File: config.mk
export PLATFORM = ihp-sg13g2
export DESIGN_NAME = iurt_hub_adapter
export DESIGN_NICKNAME = d
export VERILOG_FILES = /design/src/rtl/iurt_hub_adapter.sv
export SDC_FILE = /design/constraint.sdc
export NUM_CORES = 1
export LEC_CHECK = 0
export CAP_MARGIN = 20
export CORE_UTILIZATION = 60
export DETAILED_ROUTE_END_ITERATION = 7
export DONT_BUFFER_PORTS = 1
export PLACE_DENSITY = 0.8
export REMOVE_ABC_BUFFERS = 1
export SYNTH_ARGS = -nofsm -noshare
export SYNTH_HDL_FRONTEND = slang
export SYNTH_SLANG_ARGS = --single-unit
File: constraint.sdc
create_clock -name clk -period 4.5 [get_ports clk]
set_clock_uncertainty 0.15 [all_clocks]
set_input_delay 0.9 -clock clk [delete_from_list [all_inputs] [get_ports clk]]
set_output_delay 0.9 -clock clk [all_outputs]
set_load 0.01 [all_outputs]
File: src/rtl/iurt_hub_adapter.sv
// Byte-stream adapter between the IPDBG hub channel and the IURT controller.
// Down bytes are unescaped into a FIFO; up bytes pass through a one-entry holding stage.
module iurt_hub_adapter #(
    parameter int          FIFO_DEPTH_LOG2 = 4,
    parameter logic [7:0]  ESC_SYMBOL      = 8'h55,
    parameter logic [7:0]  RESET_SYMBOL    = 8'hEE
) (
    input  logic       clk,
    input  logic       rst,
    input  logic       ce,
    input  logic       dn_lines_valid,
    input  logic [7:0] dn_lines_data,
    input  logic       up_lines_ready,
    output logic       up_lines_valid,
    output logic [7:0] up_lines_data,
    input  logic       data_dwn_ready,
    output logic       data_dwn_valid,
    output logic [7:0] data_dwn,
    output logic       data_up_ready,
    input  logic       data_up_valid,
    input  logic [7:0] data_up,
    output logic       chan_reset,
    output logic       overflow
);

    localparam int                         DEPTH      = 1 << FIFO_DEPTH_LOG2;
    localparam logic [FIFO_DEPTH_LOG2:0]   FULL_COUNT = (FIFO_DEPTH_LOG2 + 1)'(DEPTH);
    localparam logic [FIFO_DEPTH_LOG2:0]   CNT_ONE    = (FIFO_DEPTH_LOG2 + 1)'(1);
    localparam logic [FIFO_DEPTH_LOG2-1:0] PTR_ONE    = FIFO_DEPTH_LOG2'(1);

    localparam logic ST_IDLE    = 1'b0;
    localparam logic ST_ESCAPED = 1'b1;

    logic                       state_q, state_d;
    logic [FIFO_DEPTH_LOG2-1:0] wr_ptr_q, wr_ptr_d;
    logic [FIFO_DEPTH_LOG2-1:0] rd_ptr_q, rd_ptr_d;
    logic [FIFO_DEPTH_LOG2:0]   count_q, count_d;
    logic                       chan_reset_q, chan_reset_d;
    logic                       overflow_q, overflow_d;
    logic                       up_valid_q, up_valid_d;
    logic [7:0]                 up_data_q, up_data_d;
    logic [7:0]                 mem_q [DEPTH];

    logic dn_fire, flush, push_req, push_ok, pop, full, up_ready;

    always_comb begin
        dn_fire  = ce && dn_lines_valid;
        flush    = dn_fire && (state_q == ST_ESCAPED) && (dn_lines_data == RESET_SYMBOL);
        push_req = dn_fire && ((state_q == ST_ESCAPED) ? (dn_lines_data != RESET_SYMBOL)
                                                       : (dn_lines_data != ESC_SYMBOL));
        pop      = (count_q != '0) && data_dwn_ready && ce;
        full     = (count_q == FULL_COUNT);
        // A full FIFO still accepts a byte when a pop frees the slot in the same cycle.
        push_ok  = push_req && (!full || pop);
        up_ready = !up_valid_q || up_lines_ready;
    end

    always_comb begin
        state_d      = state_q;
        wr_ptr_d     = wr_ptr_q;
        rd_ptr_d     = rd_ptr_q;
        count_d      = count_q;
        chan_reset_d = flush;
        overflow_d   = overflow_q || (push_req && full && !pop);

        if (dn_fire) begin
            if (state_q == ST_IDLE && dn_lines_data == ESC_SYMBOL) begin
                state_d = ST_ESCAPED;
            end else begin
                state_d = ST_IDLE;
            end
        end

        if (push_ok) begin
            wr_ptr_d = wr_ptr_q + PTR_ONE;
        end
        if (pop) begin
            rd_ptr_d = rd_ptr_q + PTR_ONE;
        end
        case ({push_ok, pop})
            2'b10:   count_d = count_q + CNT_ONE;
            2'b01:   count_d = count_q - CNT_ONE;
            default: count_d = count_q;
        endcase

        // The byte popped during a flush is still delivered, then everything is discarded.
        if (flush) begin
            wr_ptr_d = '0;
            rd_ptr_d = '0;
            count_d  = '0;
        end
    end

    always_comb begin
        up_valid_d = up_valid_q;
        up_data_d  = up_data_q;
        if (data_up_valid && up_ready && ce) begin
            up_valid_d = 1'b1;
            up_data_d  = data_up;
        end else if (up_lines_ready && ce) begin
            up_valid_d = 1'b0;
        end
    end

    always_ff @(posedge clk) begin
        if (rst) begin
            state_q      <= ST_IDLE;
            wr_ptr_q     <= '0;
            rd_ptr_q     <= '0;
            count_q      <= '0;
            chan_reset_q <= 1'b0;
            overflow_q   <= 1'b0;
            up_valid_q   <= 1'b0;
            up_data_q    <= 8'h00;
        end else begin
            state_q      <= state_d;
            wr_ptr_q     <= wr_ptr_d;
            rd_ptr_q     <= rd_ptr_d;
            count_q      <= count_d;
            chan_reset_q <= chan_reset_d;
            overflow_q   <= overflow_d;
            up_valid_q   <= up_valid_d;
            up_data_q    <= up_data_d;
        end
    end

    always_ff @(posedge clk) begin
        if (push_ok) begin
            mem_q[wr_ptr_q] <= dn_lines_data;
        end
    end

    assign data_dwn_valid = (count_q != '0);
    assign data_dwn       = data_dwn_valid ? mem_q[rd_ptr_q] : 8'h00;
    assign data_up_ready  = up_ready;
    assign up_lines_valid = up_valid_q;
    assign up_lines_data  = up_data_q;
    assign chan_reset     = chan_reset_q;
    assign overflow       = overflow_q;

endmodule

======== Yosys cells after proc, flatten, opt, wreduce, memory -nomap -nowiden ========
Memories as Yosys holds them, arrays and structs flattened. A register that Yosys moved wholly into a read port is not among the register bits.
Cells that the tools add are included.
cells by class
  multiplexer cells ....................... 10
  equal/unequal tests ..................... 7
  reduce and logical (&&, ||, !) cells .... 23
  bitwise gates (word level) .............. 1
  add/sub/neg operators ................... 4
operators by type and width
  kind                                                                 number
  1-bit logical AND                                                    13
  5-bit one-hot mux with 2 select lines                                1
  4-bit by 1-bit adder with 4-bit output (second input constant)       2
  8-bit by 7-bit == test with 1-bit output (second input constant)     1
  8-bit == test (second input constant)                                1
  4-bit 2-to-1 mux                                                     2
  8-bit 2-to-1 mux                                                     1
  8-bit by 7-bit != test with 1-bit output (second input constant)     1
  8-bit != test (second input constant)                                1
  1-bit 2-to-1 mux                                                     6
  5-bit by 1-bit adder with 5-bit output (second input constant)       1
  5-bit == test (second input constant)                                1
  5-bit nonzero test                                                   1
  5-bit by 1-bit subtractor with 5-bit output (second input constant)  1
  2-bit nonzero test                                                   2
  1-bit zero test                                                      3
  1-bit logical OR                                                     3
  2-bit by 1-bit == test with 1-bit output (second input constant)     1
  2-bit == test (second input constant)                                1
  2-bit OR reduction                                                   1
  1-bit inverter                                                       1
storage, ports and cells
  bits of input ports ..................... 23
  memories kept ........................... 1
  output and inout bits ................... 21
  flip-flop bits (word level) ............. 25
  bits in writable memories ............... 128
  word-level logic and storage cells ...... 54
memories
  memory  words  bits a word  rd ports  clocked after memory_dff  write ports  line  text
  mem_q   16     8            1         1                         1            42    logic [7:0] mem_q [DEPTH];

======== Logic depth before layout (Yosys ltp) ========
Gate-level depths: netlist (run 1).
  depth in word-level cells ............... 7
  depth in mapped cells ................... 8
  mapped depth without buffers ............ 6

======== Worst setup path before layout (run 1) ========
Ideal clock, no wire load.
  kind .................................... input -> register
  start ................................... input port dn_lines_data[4]
  end ..................................... memory mem_q[7][0]
  setup slack ............................. 2.172 ns
  stages .................................. 8
  library setup time ...................... 0.122 ns
  arrival ................................. 2.056 ns
  path buffers ............................ 2
  data required time ...................... 4.228 ns
  path through ............................ buf_2 nor2b_1 and4_1 nor4_2 nand4_1 nor2_1 buf_2 mux2_1
between the ends
  word-level cells in the longest chain between the ends .. 6
  elaborated cells on any way between the ends .. 7
  those cells by class .................... eq/ne (2); mux (3); reduce/logical (2)
ends and longest elaborated chain
  what                                                                       line    text
  start: declaration                                                         12      input logic [7:0] dn_lines_data,
  8-bit by 7-bit != test with 1-bit output or 8-bit != test (tied branches)  50, 49
  1-bit 2-to-1 mux (*)                                                       49      push_req = dn_fire && ((state_q == ST_ESCAPED) ? (dn_lines_data != RESET_SYMBOL)
  1-bit logical AND (*)                                                      49
  1-bit logical AND (*)                                                      54      push_ok = push_req && (!full || pop);
  1-bit 2-to-1 mux (*)                                                       128     if (push_ok) begin
  1-bit 2-to-1 mux (not written as such) (*)                                 129     mem_q[wr_ptr_q] <= dn_lines_data;
  end: declaration                                                           42
Mark *: on every way between the ends. The rest lies on a longest branch, timed or not.

==> results of run 1 <==
==> metal layers <==
| metal | track usage (%) | up-vias | share of wire, % |
|---|---|---|---|
| Metal4 | 0.511 | 8 | 3.8 |
| Metal3 | 14.9 | 98 | 45 |
| Metal5 | 0 | - | 0.24 |
| Metal2 | 23.4 | 2132 | 51 |
| Metal1 | - | 2297 | - |
==> cells by family after synthesis <==
logic type	share of synthesized area, %
AO/OA/AOI/OAI	1.87
XOR/XNOR	0.964
buffers and inverters	4.04
flip-flops	56.7
multiplexers	28.5
other	0.0535
AND/OR/NAND/NOR	7.84
==> where the power goes <==
part	switching [W]	internal (W)
combinational	0.000106	0.000131
clock	0.000466	0.00106
sequential	0.0000361	0.00201
total	0.000609	0.00319
==> stage by stage <==
stage / total power, W / worst slack, ns / utilization, % / std cells
after floorplan: 0.00224 / 1.83 / - / 642
after global placement: 0.00228 / 1.59 / 64.7 / 659
after detailed placement: 0.00229 / 1.56 / 64.7 / 659
after CTS: 0.00381 / 1.40 / 71.5 / 711
after global routing: 0.00391 / 1.29 / 71.5 / 711
final: 0.00380 / 1.42 / 71.5 / 711
==> cell usage in the layout, fill, tap and decap left out, drive strengths merged, types with 7 or more instances in the layout <==
master,netlist,final
buf,58,66
mux2,133,133
nand2b,11,11
nand3,11,11
a21oi,19,19
mux4,38,38
nand2,29,29
xor2,7,7
dfrbpq,157,157
nor2b,8,8
nand4,9,9
tiehi,1,157
nor2,31,31
==> layout make-up <==
class	instances	area [sq um]	area share, %
clock buffer	49	1500	9.52
inverter	2	10.9	0.0689
multi-input combinational	326	5310	33.6
sequential	157	7690	48.7
tie	157	1140	7.21
timing repair buffer	17	123	0.781
clock inverter	3	16.3	0.103
==> critical path, delay by kind of cell, from the launching register on <==
kind / cells / cell delay [ns]
AND/OR/NAND/NOR: 1 / 0.11
multiplexers: 2 / 0.55
flip-flops: 1 / 0.32
buffers and inverters: 2 / 0.68
==> state kept, by name, summed over array words and instances, names as in the netlist, named ones only <==
name and flops:
chan_reset 1, count_q 5, mem_q 128, overflow 1, rd_ptr_q 4, state_q 1
up_lines_data 8, up_lines_valid 1, wr_ptr_q 4
==> final timing paths <==
path	slack, ns	startpoint	to	depth (start not counted)
min reg2reg	0.16	mem_q[9][5]$_DFFE_PP_	mem_q[9][5]$_DFFE_PP_	1
max	1.42	flip-flop	data_dwn[5]	5
max reg2reg	2.15	count_q[2]$_SDFFE_PP0P_	mem_q[12][3]$_DFFE_PP_	7
min	0.16	mem_q[9][5]$_DFFE_PP_	mem_q[9][5]$_DFFE_PP_	1
==> impl_metrics.py, run 1 <==
metrics = {
    "global_route": {
        "grt_pass1_vias": 4855,
        "grt_pass1_wl_mm": 35.8,
        "overflow": 0,
        "antenna_found_initial": 0,
        "track_usage_pct": 9.48,
        "grt_max_degree": 21,
    },
    "cts": {
        "cts_made_buffers": 49,
        "cts_sinks": 157,
        "cts_max_level": 5,
        "cts_hold_buf": 0,
        "clock-root-buffer": "buf_8",
        "clk_latency_ns": 0.37,
        "postCtsSetupBuffers": 0,
        "path_clk_slew_ns": 0.02,
        "cts_tree": "done",
        "cts_resized": 0,
        "clock_path_buffers": 3,
    },
    "logic_synthesis": {
        "synth-main-ff-cell": "dfrbpq_1",
        "yosys_warnings": 1,
        "syn_avg_cell_area_sq_um": 24.9,
        "synth_top_area_share_pct": 56.7,
        "synth.top_cells.by_count": "dfrbpq_1, mux2_1, mux4_1, buf_1, nor2_1",
        "yosys.area.top_type": "dfrbpq_1",
        "synth_cells": 544,
        "yosysMostFrequentCell": "dfrbpq_1",
        "yosysSeqAreaShare_pct": 56.7,
        "synth_cell_type_count": 33,
        "synthTopCellsByArea": "dfrbpq_1, mux2_1, mux4_1",
        "ys_ff_latch": 157,
        "synthesis.area_sq_mm": 0.0136,
    },
    "floorplanning": {
        "die-area_sq_mm": 0.0343,
        "core_area_sq_mm": 0.0221,
        "nWellTaps": 0,
        "pin_count": 44,
        "die_w_microns": 185,
        "die_y_microns": 185,
        "start_util_pct": 61.4,
        "fp-row-count": 39,
    },
    "drt": {
        "drt-initial-drc-count": 285,
        "vias": 4535,
        "vias_per_cell": 6.38,
        "metal3WireLength_mm": 10.4,
        "ant_nets": 0,
        "dr.pass1.iters": 4,
        "metal2Wirelength_mm": 11.9,
        "route.metal4.wl_microns": 882,
        "finalWirelength_mm": 23.3,
        "wl_per_cell_microns": 32.7,
        "drc_errors": 0,
    },
    "sta": {
        "fin_hold_ws_ns": 0.165,
        "relSlewSlack_pct": 67.9,
        "period_share_pct": 68.3,
        "final.setup.tns_ns": 0,
        "drv_slew": 0,
        "min_period_ns": 3.08,
        "worstMarginPinSlew_ns": 0.805,
        "hold_viol_final": 0,
        "fanout_violations": 1,
        "max_clock_freq_ghz": 0.325,
        "rsz0062_at_grt": "false",
        "setup_viol": 0,
    },
    "setup_path": {
        "cp-start-kind": "flip-flop",
        "cp_slowest_cell": "buf_1",
        "crit_chain": "buf_1 > buf_1 > mux4_1 > mux4_1 > nor2b_1",
        "path_class": "reg -> out",
        "cp_max_fo": 8,
        "cp-end-kind": "output pin",
        "slowest_delay_ns": 0.40,
        "required_ns": 3.45,
        "arrival_ns": 2.03,
    },
    "final_layout": {
        "fin_area_sq_mm": 0.0158,
        "fillers": 869,
        "diodes": 0,
        "drive_gt1_share_pct": 7.17,
        "layout.nets": 733,
        "areaGrowthSynthToFinish_pct": 16.5,
    },
    "placed_design": {
        "place_area_sq_mm": 0.0143,
        "io_buffers": 0,
        "gp_congestion": 0.534,
        "place_hpwl_mm": 15.9,
    },
    "power_and_ir_drop": {
        "worst_ir_drop_vdd_uv": 1900,
        "power-per-cell-area_mw_per_mm2": 241,
        "leakage_nw": 508,
    },
    "job": {
        "cap_violations": 0,
    },
    "status": {
        "violations": "fanout limit",
        "status": "complete, but fails checks",
    },
    "hold_path": {
        "min_path_type": "reg -> reg",
    },
}
(Power assumes the default switching activity.)
==> run 2: changes to the inputs <==
Settings changed: ABC_AREA set to 1, CORE_UTILIZATION 60 to 56, PLACE_DENSITY 0.8 to 0.78.
Clock period 4.5 ns to 2.5 ns, I/O delays scaled along.
==> run 2 against run 1 <==
- the flow still finishes with violations (fanout limit)
- flip-flop and latch count unchanged
- routed wire length up 9.8%
- global-route usage up 0.12 points
==> impl_metrics.py, run 2 <==
metrics = {
    "status": {
        "status": "complete, but fails checks",
        "violations": "fanout limit",
    },
    "drt": {
        "drc_errors": 0,
        "ant_nets": 0,
        "finalWirelength_mm": 25.6,
        "dr.pass1.iters": 4,
        "wl_per_cell_microns": 23.1,
        "drt-initial-drc-count": 459,
        "vias_per_cell": 5.76,
        "vias": 6363,
    },
    "global_route": {
        "grt_pass1_vias": 6331,
        "track_usage_pct": 9.60,
        "antenna_found_initial": 0,
        "overflow": 0,
        "grt_pass1_wl_mm": 40.8,
        "grt_max_degree": 17,
    },
    "logic_synthesis": {
        "yosys.area_share.xor_xnor_pct": 0.422,
        "yosys.area.top_type": "dfrbpq_1",
        "yosys_warnings": 1,
        "synth_mux_area_share_pct": 0,
        "synth-simple-area-share_pct": 14.6,
        "synth_comb_area_leader": "compound AO/OA/AOI/OAI gates",
        "synthesis.area_sq_mm": 0.0138,
        "synth_cells": 859,
        "ys_ff_latch": 157,
        "yosysMostFrequentCell": "o21ai_1",
        "synth_top_area_share_pct": 55.9,
        "yosysSeqAreaShare_pct": 55.9,
        "syn_avg_cell_area_sq_um": 16.0,
        "synthTopCellsByArea": "dfrbpq_1, o21ai_1, nand2_1",
        "synth.top_cells.by_count": "o21ai_1, dfrbpq_1, nand2_1, a21oi_1, inv_1",
        "synth_cell_type_count": 28,
        "synth_compound_area_share_pct": 21.9,
        "synth-main-ff-cell": "dfrbpq_1",
    },
    "final_layout": {
        "drive_gt1_share_pct": 8.70,
        "fillers": 1171,
        "diodes": 0,
        "regMostFlops": "mem_q",
        "largest_reg_flops": 128,
        "finalNonFillerCells": 1104,
        "areaGrowthSynthToFinish_pct": 20.4,
        "multi_input_area_sq_mm": 0.00509,
        "layout_commonest_cell": "o21ai_1",
        "seq_area_sq_mm": 0.00769,
        "layout_common_cells": "o21ai_1, dfrbpq_1, tiehi",
        "layout.nets": 1126,
    },
    "sta": {
        "period_share_pct": 93.7,
        "relSlewSlack_pct": 86.6,
        "max_clock_freq_ghz": 0.427,
        "rsz0062_at_grt": "false",
        "min_period_ns": 2.34,
        "drv_slew": 0,
        "fanout_violations": 1,
        "setup_viol": 0,
        "hold_viol_final": 0,
        "worstMarginPinSlew_ns": 0.337,
    },
    "placed_design": {
        "place_hpwl_mm": 19.1,
        "placedCellCount": 1052,
        "io_buffers": 0,
        "gp_congestion": 0.473,
    },
    "power_and_ir_drop": {
        "leakage_nw": 575,
        "power.total_w": 0.00681,
        "worst_ir_drop_vdd_uv": 5060,
        "power-per-cell-area_mw_per_mm2": 411,
    },
    "cts": {
        "clock-root-buffer": "buf_8",
        "cts_max_level": 5,
        "cts_made_buffers": 49,
        "path_clk_slew_ns": 0.03,
        "cts_hold_buf": 0,
        "clk_latency_ns": 0.37,
        "postCtsSetupBuffers": 0,
        "cts_tree": "done",
        "cts_sinks": 157,
        "clock_path_buffers": 3,
    },
    "setup_path": {
        "cp-end-kind": "output pin",
        "cp_max_fo": 8,
        "r2r-end": "mem_q[0][1]$_DFFE_PP_",
        "arrival_ns": 1.69,
        "reg2reg_from": "state_q$_SDFFE_PP0P_",
        "required_ns": 1.85,
        "cp-start-kind": "flip-flop",
        "rr_worst_depth": 9,
        "rrSetupSlack_ns": 0.75,
        "path_class": "reg -> out",
    },
    "floorplanning": {
        "core_area_sq_mm": 0.0243,
        "die_y_microns": 192,
        "fp-row-count": 41,
        "pin_count": 44,
        "die-area_sq_mm": 0.0368,
        "die_w_microns": 192,
        "start_util_pct": 56.8,
        "nWellTaps": 0,
    },
    "hold_path": {
        "min_path_type": "in -> reg",
        "hp-start": "rst",
        "holdPathStages": 1,
        "hold_path_end": "up_lines_valid$_SDFFE_PP0P_",
    },
    "job": {
        "cap_violations": 0,
    },
}
run 2: worst max-delay path by stage:
stage	from	end	slack, ns	depth (start not counted)
after floorplan	flip-flop	data_dwn[2]	-0.12	6
after global placement	flip-flop	data_dwn[4]	0.51	8
after detailed placement	flip-flop	data_dwn[7]	0.47	8
after CTS	flip-flop	data_dwn[7]	0.07	8
after global routing	flip-flop	data_dwn[4]	0.0002	8
final	flip-flop	data_dwn[4]	0.16	8
run 2: layout make-up:
| cell class | count | area share (%) |
|---|---|---|
| clock inverter | 3 | 0.0985 |
| multi-input combinational | 568 | 30.7 |
| tie | 157 | 6.87 |
| clock buffer | 49 | 9.07 |
| sequential | 157 | 46.4 |
| timing repair buffer | 87 | 3.86 |
| inverter | 83 | 3.02 |
run 2: worst max-delay path: stages (launching register included):
cell and delay, ns:
dfrbpq_1 0.25, inv_1 0.14, buf_2 0.17, buf_1 0.18
a21oi_1 0.06, o21ai_1 0.06, a21o_1 0.16, nand3_1 0.12
a21oi_1 0.18
run 2: logic make-up after synthesis:
kind of cell / count (synthesis)
DFF: 157
and+or+nand+nor: 243
other: 1
buffers and inverters: 133
AOI/OAI and AO/OA: 321
xor gates and xnor gates: 4
run 2: where the power goes:
| group | switching (W) | internal (W) |
|---|---|---|
| clock network | 0.000839 | 0.00190 |
| registers | 0.0000558 | 0.00358 |
| logic | 0.000292 | 0.000144 |
run 2: metal layers:
| metal | vias to the layer above | global-route usage, % | wire length [microns] | share of wire, % |
|---|---|---|---|---|
| Metal2 | 2852 | 25.4 | 13700 | 54 |
| Metal4 | 0 | 0 | 1290 | 5.1 |
| Metal1 | 3324 | - | - | - |
| Metal3 | 187 | 14.2 | 10500 | 41 |
| Metal5 | - | 0 | 0 | 0 |
run 2: through the flow:
step | instance area (sq um) | utilization (%) | hold WS [ns] | worst slack (ns) | setup TNS [ns]
global route | 16600 | 68.4 | 0.00838 | 0.000202 | 0
global placement | 15000 | 62.0 | 0.127 | 0.506 | 0
floorplan | 14400 | - | 0.117 | -0.119 | -0.742
detailed placement | 15000 | 62.0 | 0.131 | 0.474 | 0
finish | 16600 | 68.4 | 0.0363 | 0.157 | 0
CTS | 16600 | 68.3 | 0.0192 | 0.0656 | 0
run 2: what timing repair did:
| action | in CTS | in global routing |
|---|---|---|
| gates resized for setup | 0 | 6 |
| endpoints found under the hold margin | 0 | 0 |
| setup endpoints to repair | 0 | 6 |
==> run 3: changes to the inputs <==
--- a/config.mk
+++ b/config.mk
@@ -9,6 +9,8 @@
 export CAP_MARGIN = 20
-export CORE_UTILIZATION = 56
+export CELL_PAD_IN_SITES_DETAIL_PLACEMENT = 1
+export CELL_PAD_IN_SITES_GLOBAL_PLACEMENT = 2
+export CORE_UTILIZATION = 38
 export DETAILED_ROUTE_END_ITERATION = 7
 export DONT_BUFFER_PORTS = 1
-export PLACE_DENSITY = 0.78
+export PLACE_DENSITY_LB_ADDON = 0.1
 export REMOVE_ABC_BUFFERS = 1
==> constraint.sdc (replaced) <==
create_clock -name clk -period 2.5 [get_ports clk]
set_clock_uncertainty 0.15 [all_clocks]
set_input_delay 0 -clock clk [delete_from_list [all_inputs] [get_ports clk]]
set_output_delay 0 -clock clk [all_outputs]
set_load 0.01 [all_outputs]
==> run 3 against run 2 <==
- the run still ends with fanout limit unresolved
- critical path depth fell by 1
- setup slack improved by 0.32 ns
- first-iteration DRC count fell by 46%
- combinational power rose by 9.9%
- clock power barely moved
- largest cell class unchanged
- final area rose by 4.2%
==> impl_metrics.py, run 3 (same netlist as run 2, synthesis figures left out) <==
metrics = {
    "status": {
        "status": "complete, but fails checks",
        "violations": "fanout limit",
    },
    "cts": {
        "cts_max_level": 5,
        "path_clk_slew_ns": 0.03,
        "cts_tree": "done",
        "cts_resized": 0,
        "clock_path_buffers": 3,
        "clock-root-buffer": "buf_8",
        "postCtsSetupBuffers": 0,
        "cts_made_buffers": 49,
        "clk_latency_ns": 0.37,
        "cts_sinks": 157,
    },
    "global_route": {
        "track_usage_pct": 7.84,
        "grt_pass1_wl_mm": 46.0,
        "antenna_found_initial": 0,
        "grt_pass1_vias": 6836,
        "overflow": 0,
        "grt_max_degree": 17,
    },
    "drt": {
        "route.metal4.wl_microns": 520,
        "metal3WireLength_mm": 12.8,
        "vias_per_cell": 5.54,
        "drc_errors": 0,
        "finalWirelength_mm": 29.4,
        "metal2Wirelength_mm": 16.1,
        "vias": 6347,
        "dr.pass1.iters": 4,
        "wl_per_cell_microns": 25.7,
        "ant_nets": 0,
        "drt-initial-drc-count": 249,
        "top_layer_used": "Metal4",
    },
    "floorplanning": {
        "die_y_microns": 225,
        "nWellTaps": 0,
        "fp-row-count": 49,
        "start_util_pct": 39.1,
        "die_w_microns": 225,
        "die-area_sq_mm": 0.0508,
        "pin_count": 44,
        "core_area_sq_mm": 0.0352,
    },
    "final_layout": {
        "layout_commonest_cell": "o21ai_1",
        "regMostFlops": "mem_q",
        "diodes": 0,
        "drive_gt1_share_pct": 7.77,
        "fin_area_sq_mm": 0.0173,
        "largest_reg_flops": 128,
        "finalNonFillerCells": 1145,
        "layout.nets": 1167,
        "areaGrowthSynthToFinish_pct": 25.4,
        "layout_common_cells": "o21ai_1, dfrbpq_1, tiehi",
    },
    "placed_design": {
        "gp_congestion": 0.481,
        "placedCellCount": 1048,
        "place_hpwl_mm": 21.3,
        "place_area_sq_mm": 0.0150,
        "io_buffers": 0,
    },
    "setup_path": {
        "cp_slowest_cell": "dlygate4sd3_1",
        "cp-end-kind": "flip-flop",
        "crit_chain": "nand2b_1 > nand3_1 > buf_1 > o21ai_1 > dlygate4sd3_1 > a21oi_1 > dlygate4sd3_1",
        "arrival_ns": 2.12,
        "path_class": "reg -> reg",
        "required_ns": 2.60,
        "cp_common_cell": "dlygate4sd3_1",
        "critPathTopFamily": "buffers and inverters",
        "cp_max_fo": 7,
        "cp-start-kind": "flip-flop",
        "worst-path-buf-inv": 3,
        "slowest_delay_ns": 0.41,
    },
    "sta": {
        "period_share_pct": 81.0,
        "hold_viol_final": 0,
        "max_clock_freq_ghz": 0.494,
        "rsz0062_at_grt": "false",
        "min_period_ns": 2.02,
        "drv_slew": 0,
        "fanout_violations": 1,
        "relSlewSlack_pct": 85.9,
        "final.setup.tns_ns": 0,
        "setup_viol": 0,
        "worstMarginPinSlew_ns": 0.354,
    },
    "hold_path": {
        "min_path_type": "in -> reg",
    },
    "power_and_ir_drop": {
        "leakage_nw": 1110,
        "power-per-cell-area_mw_per_mm2": 398,
        "worst_ir_drop_vdd_uv": 3240,
        "power.total_w": 0.00688,
    },
    "job": {
        "cap_violations": 0,
    },
}
-- run 3: cell types whose count changed in the layout (fill, tap and decap cells not counted), sizes merged --
cell,delta
buf,-4
dlygate4sd3,+45
-- run 3: path summary, 6_finish.rpt --
path,from,endpoint,slack (ns),cells after the start
setup / recovery,up_lines_valid$_SDFFE_PP0P_,up_lines_data[6]$_SDFFE_PP0P_,0.48,7
hold / removal,dn_lines_data[5],wr_ptr_q[0]$_SDFFE_PP0P_,0.007,6
setup reg to reg,up_lines_valid$_SDFFE_PP0P_,up_lines_data[6]$_SDFFE_PP0P_,0.48,7
hold reg to reg,mem_q[0][3]$_DFFE_PP_,mem_q[0][3]$_DFFE_PP_,0.14,2
-- run 3: metrics by stage --
stage          worst slack, ns  util [%]  hold slack, ns
6_report                 0.475      49.1         0.00695
3_3_place_gp             0.799      42.6         -0.0945
3_5_place_dp             0.741      42.6         -0.0917
4_1_cts                  0.465      49.1        0.000284
2_1_floorplan            0.381         -         -0.0973
5_1_grt                  0.279      49.1          0.0172
-- run 3: final cells by class --
cell class | instances | area [sq um]
fill | 2430 | 17900
sequential | 157 | 7690
clock inverter | 3 | 16.3
tie | 157 | 1140
timing repair buffer | 128 | 1340
inverter | 83 | 499
multi-input combinational | 568 | 5080
clock buffer | 49 | 1500
-- run 3: per-layer routing --
metal	track usage, %	vias to the layer above
Metal1	-	3413
Metal3	12.5	72
Metal4	0.0945	0
Metal2	19.5	2862
Metal5	0	-
-- run 3: repair_timing --
| item | CTS | global route |
|---|---|---|
| hold endpoints to repair | 119 | 0 |
| endpoints found under the setup margin | 0 | 0 |
| hold buffers | 45 | 0 |
-- run 3: worst reg2reg max path: stages (launching register included) --
cell	delay [ns]
dfrbpq_1	0.24
nand2b_1	0.13
nand3_1	0.21
buf_1	0.19
o21ai_1	0.12
dlygate4sd3_1	0.41
a21oi_1	0.04
dlygate4sd3_1	0.40
-- run 3: report_power, final --
part / internal [W] / switching, W
clock network: 0.00190 / 0.000860
registers: 0.00358 / 0.0000568
logic: 0.000181 / 0.000297
total: 0.00566 / 0.00121
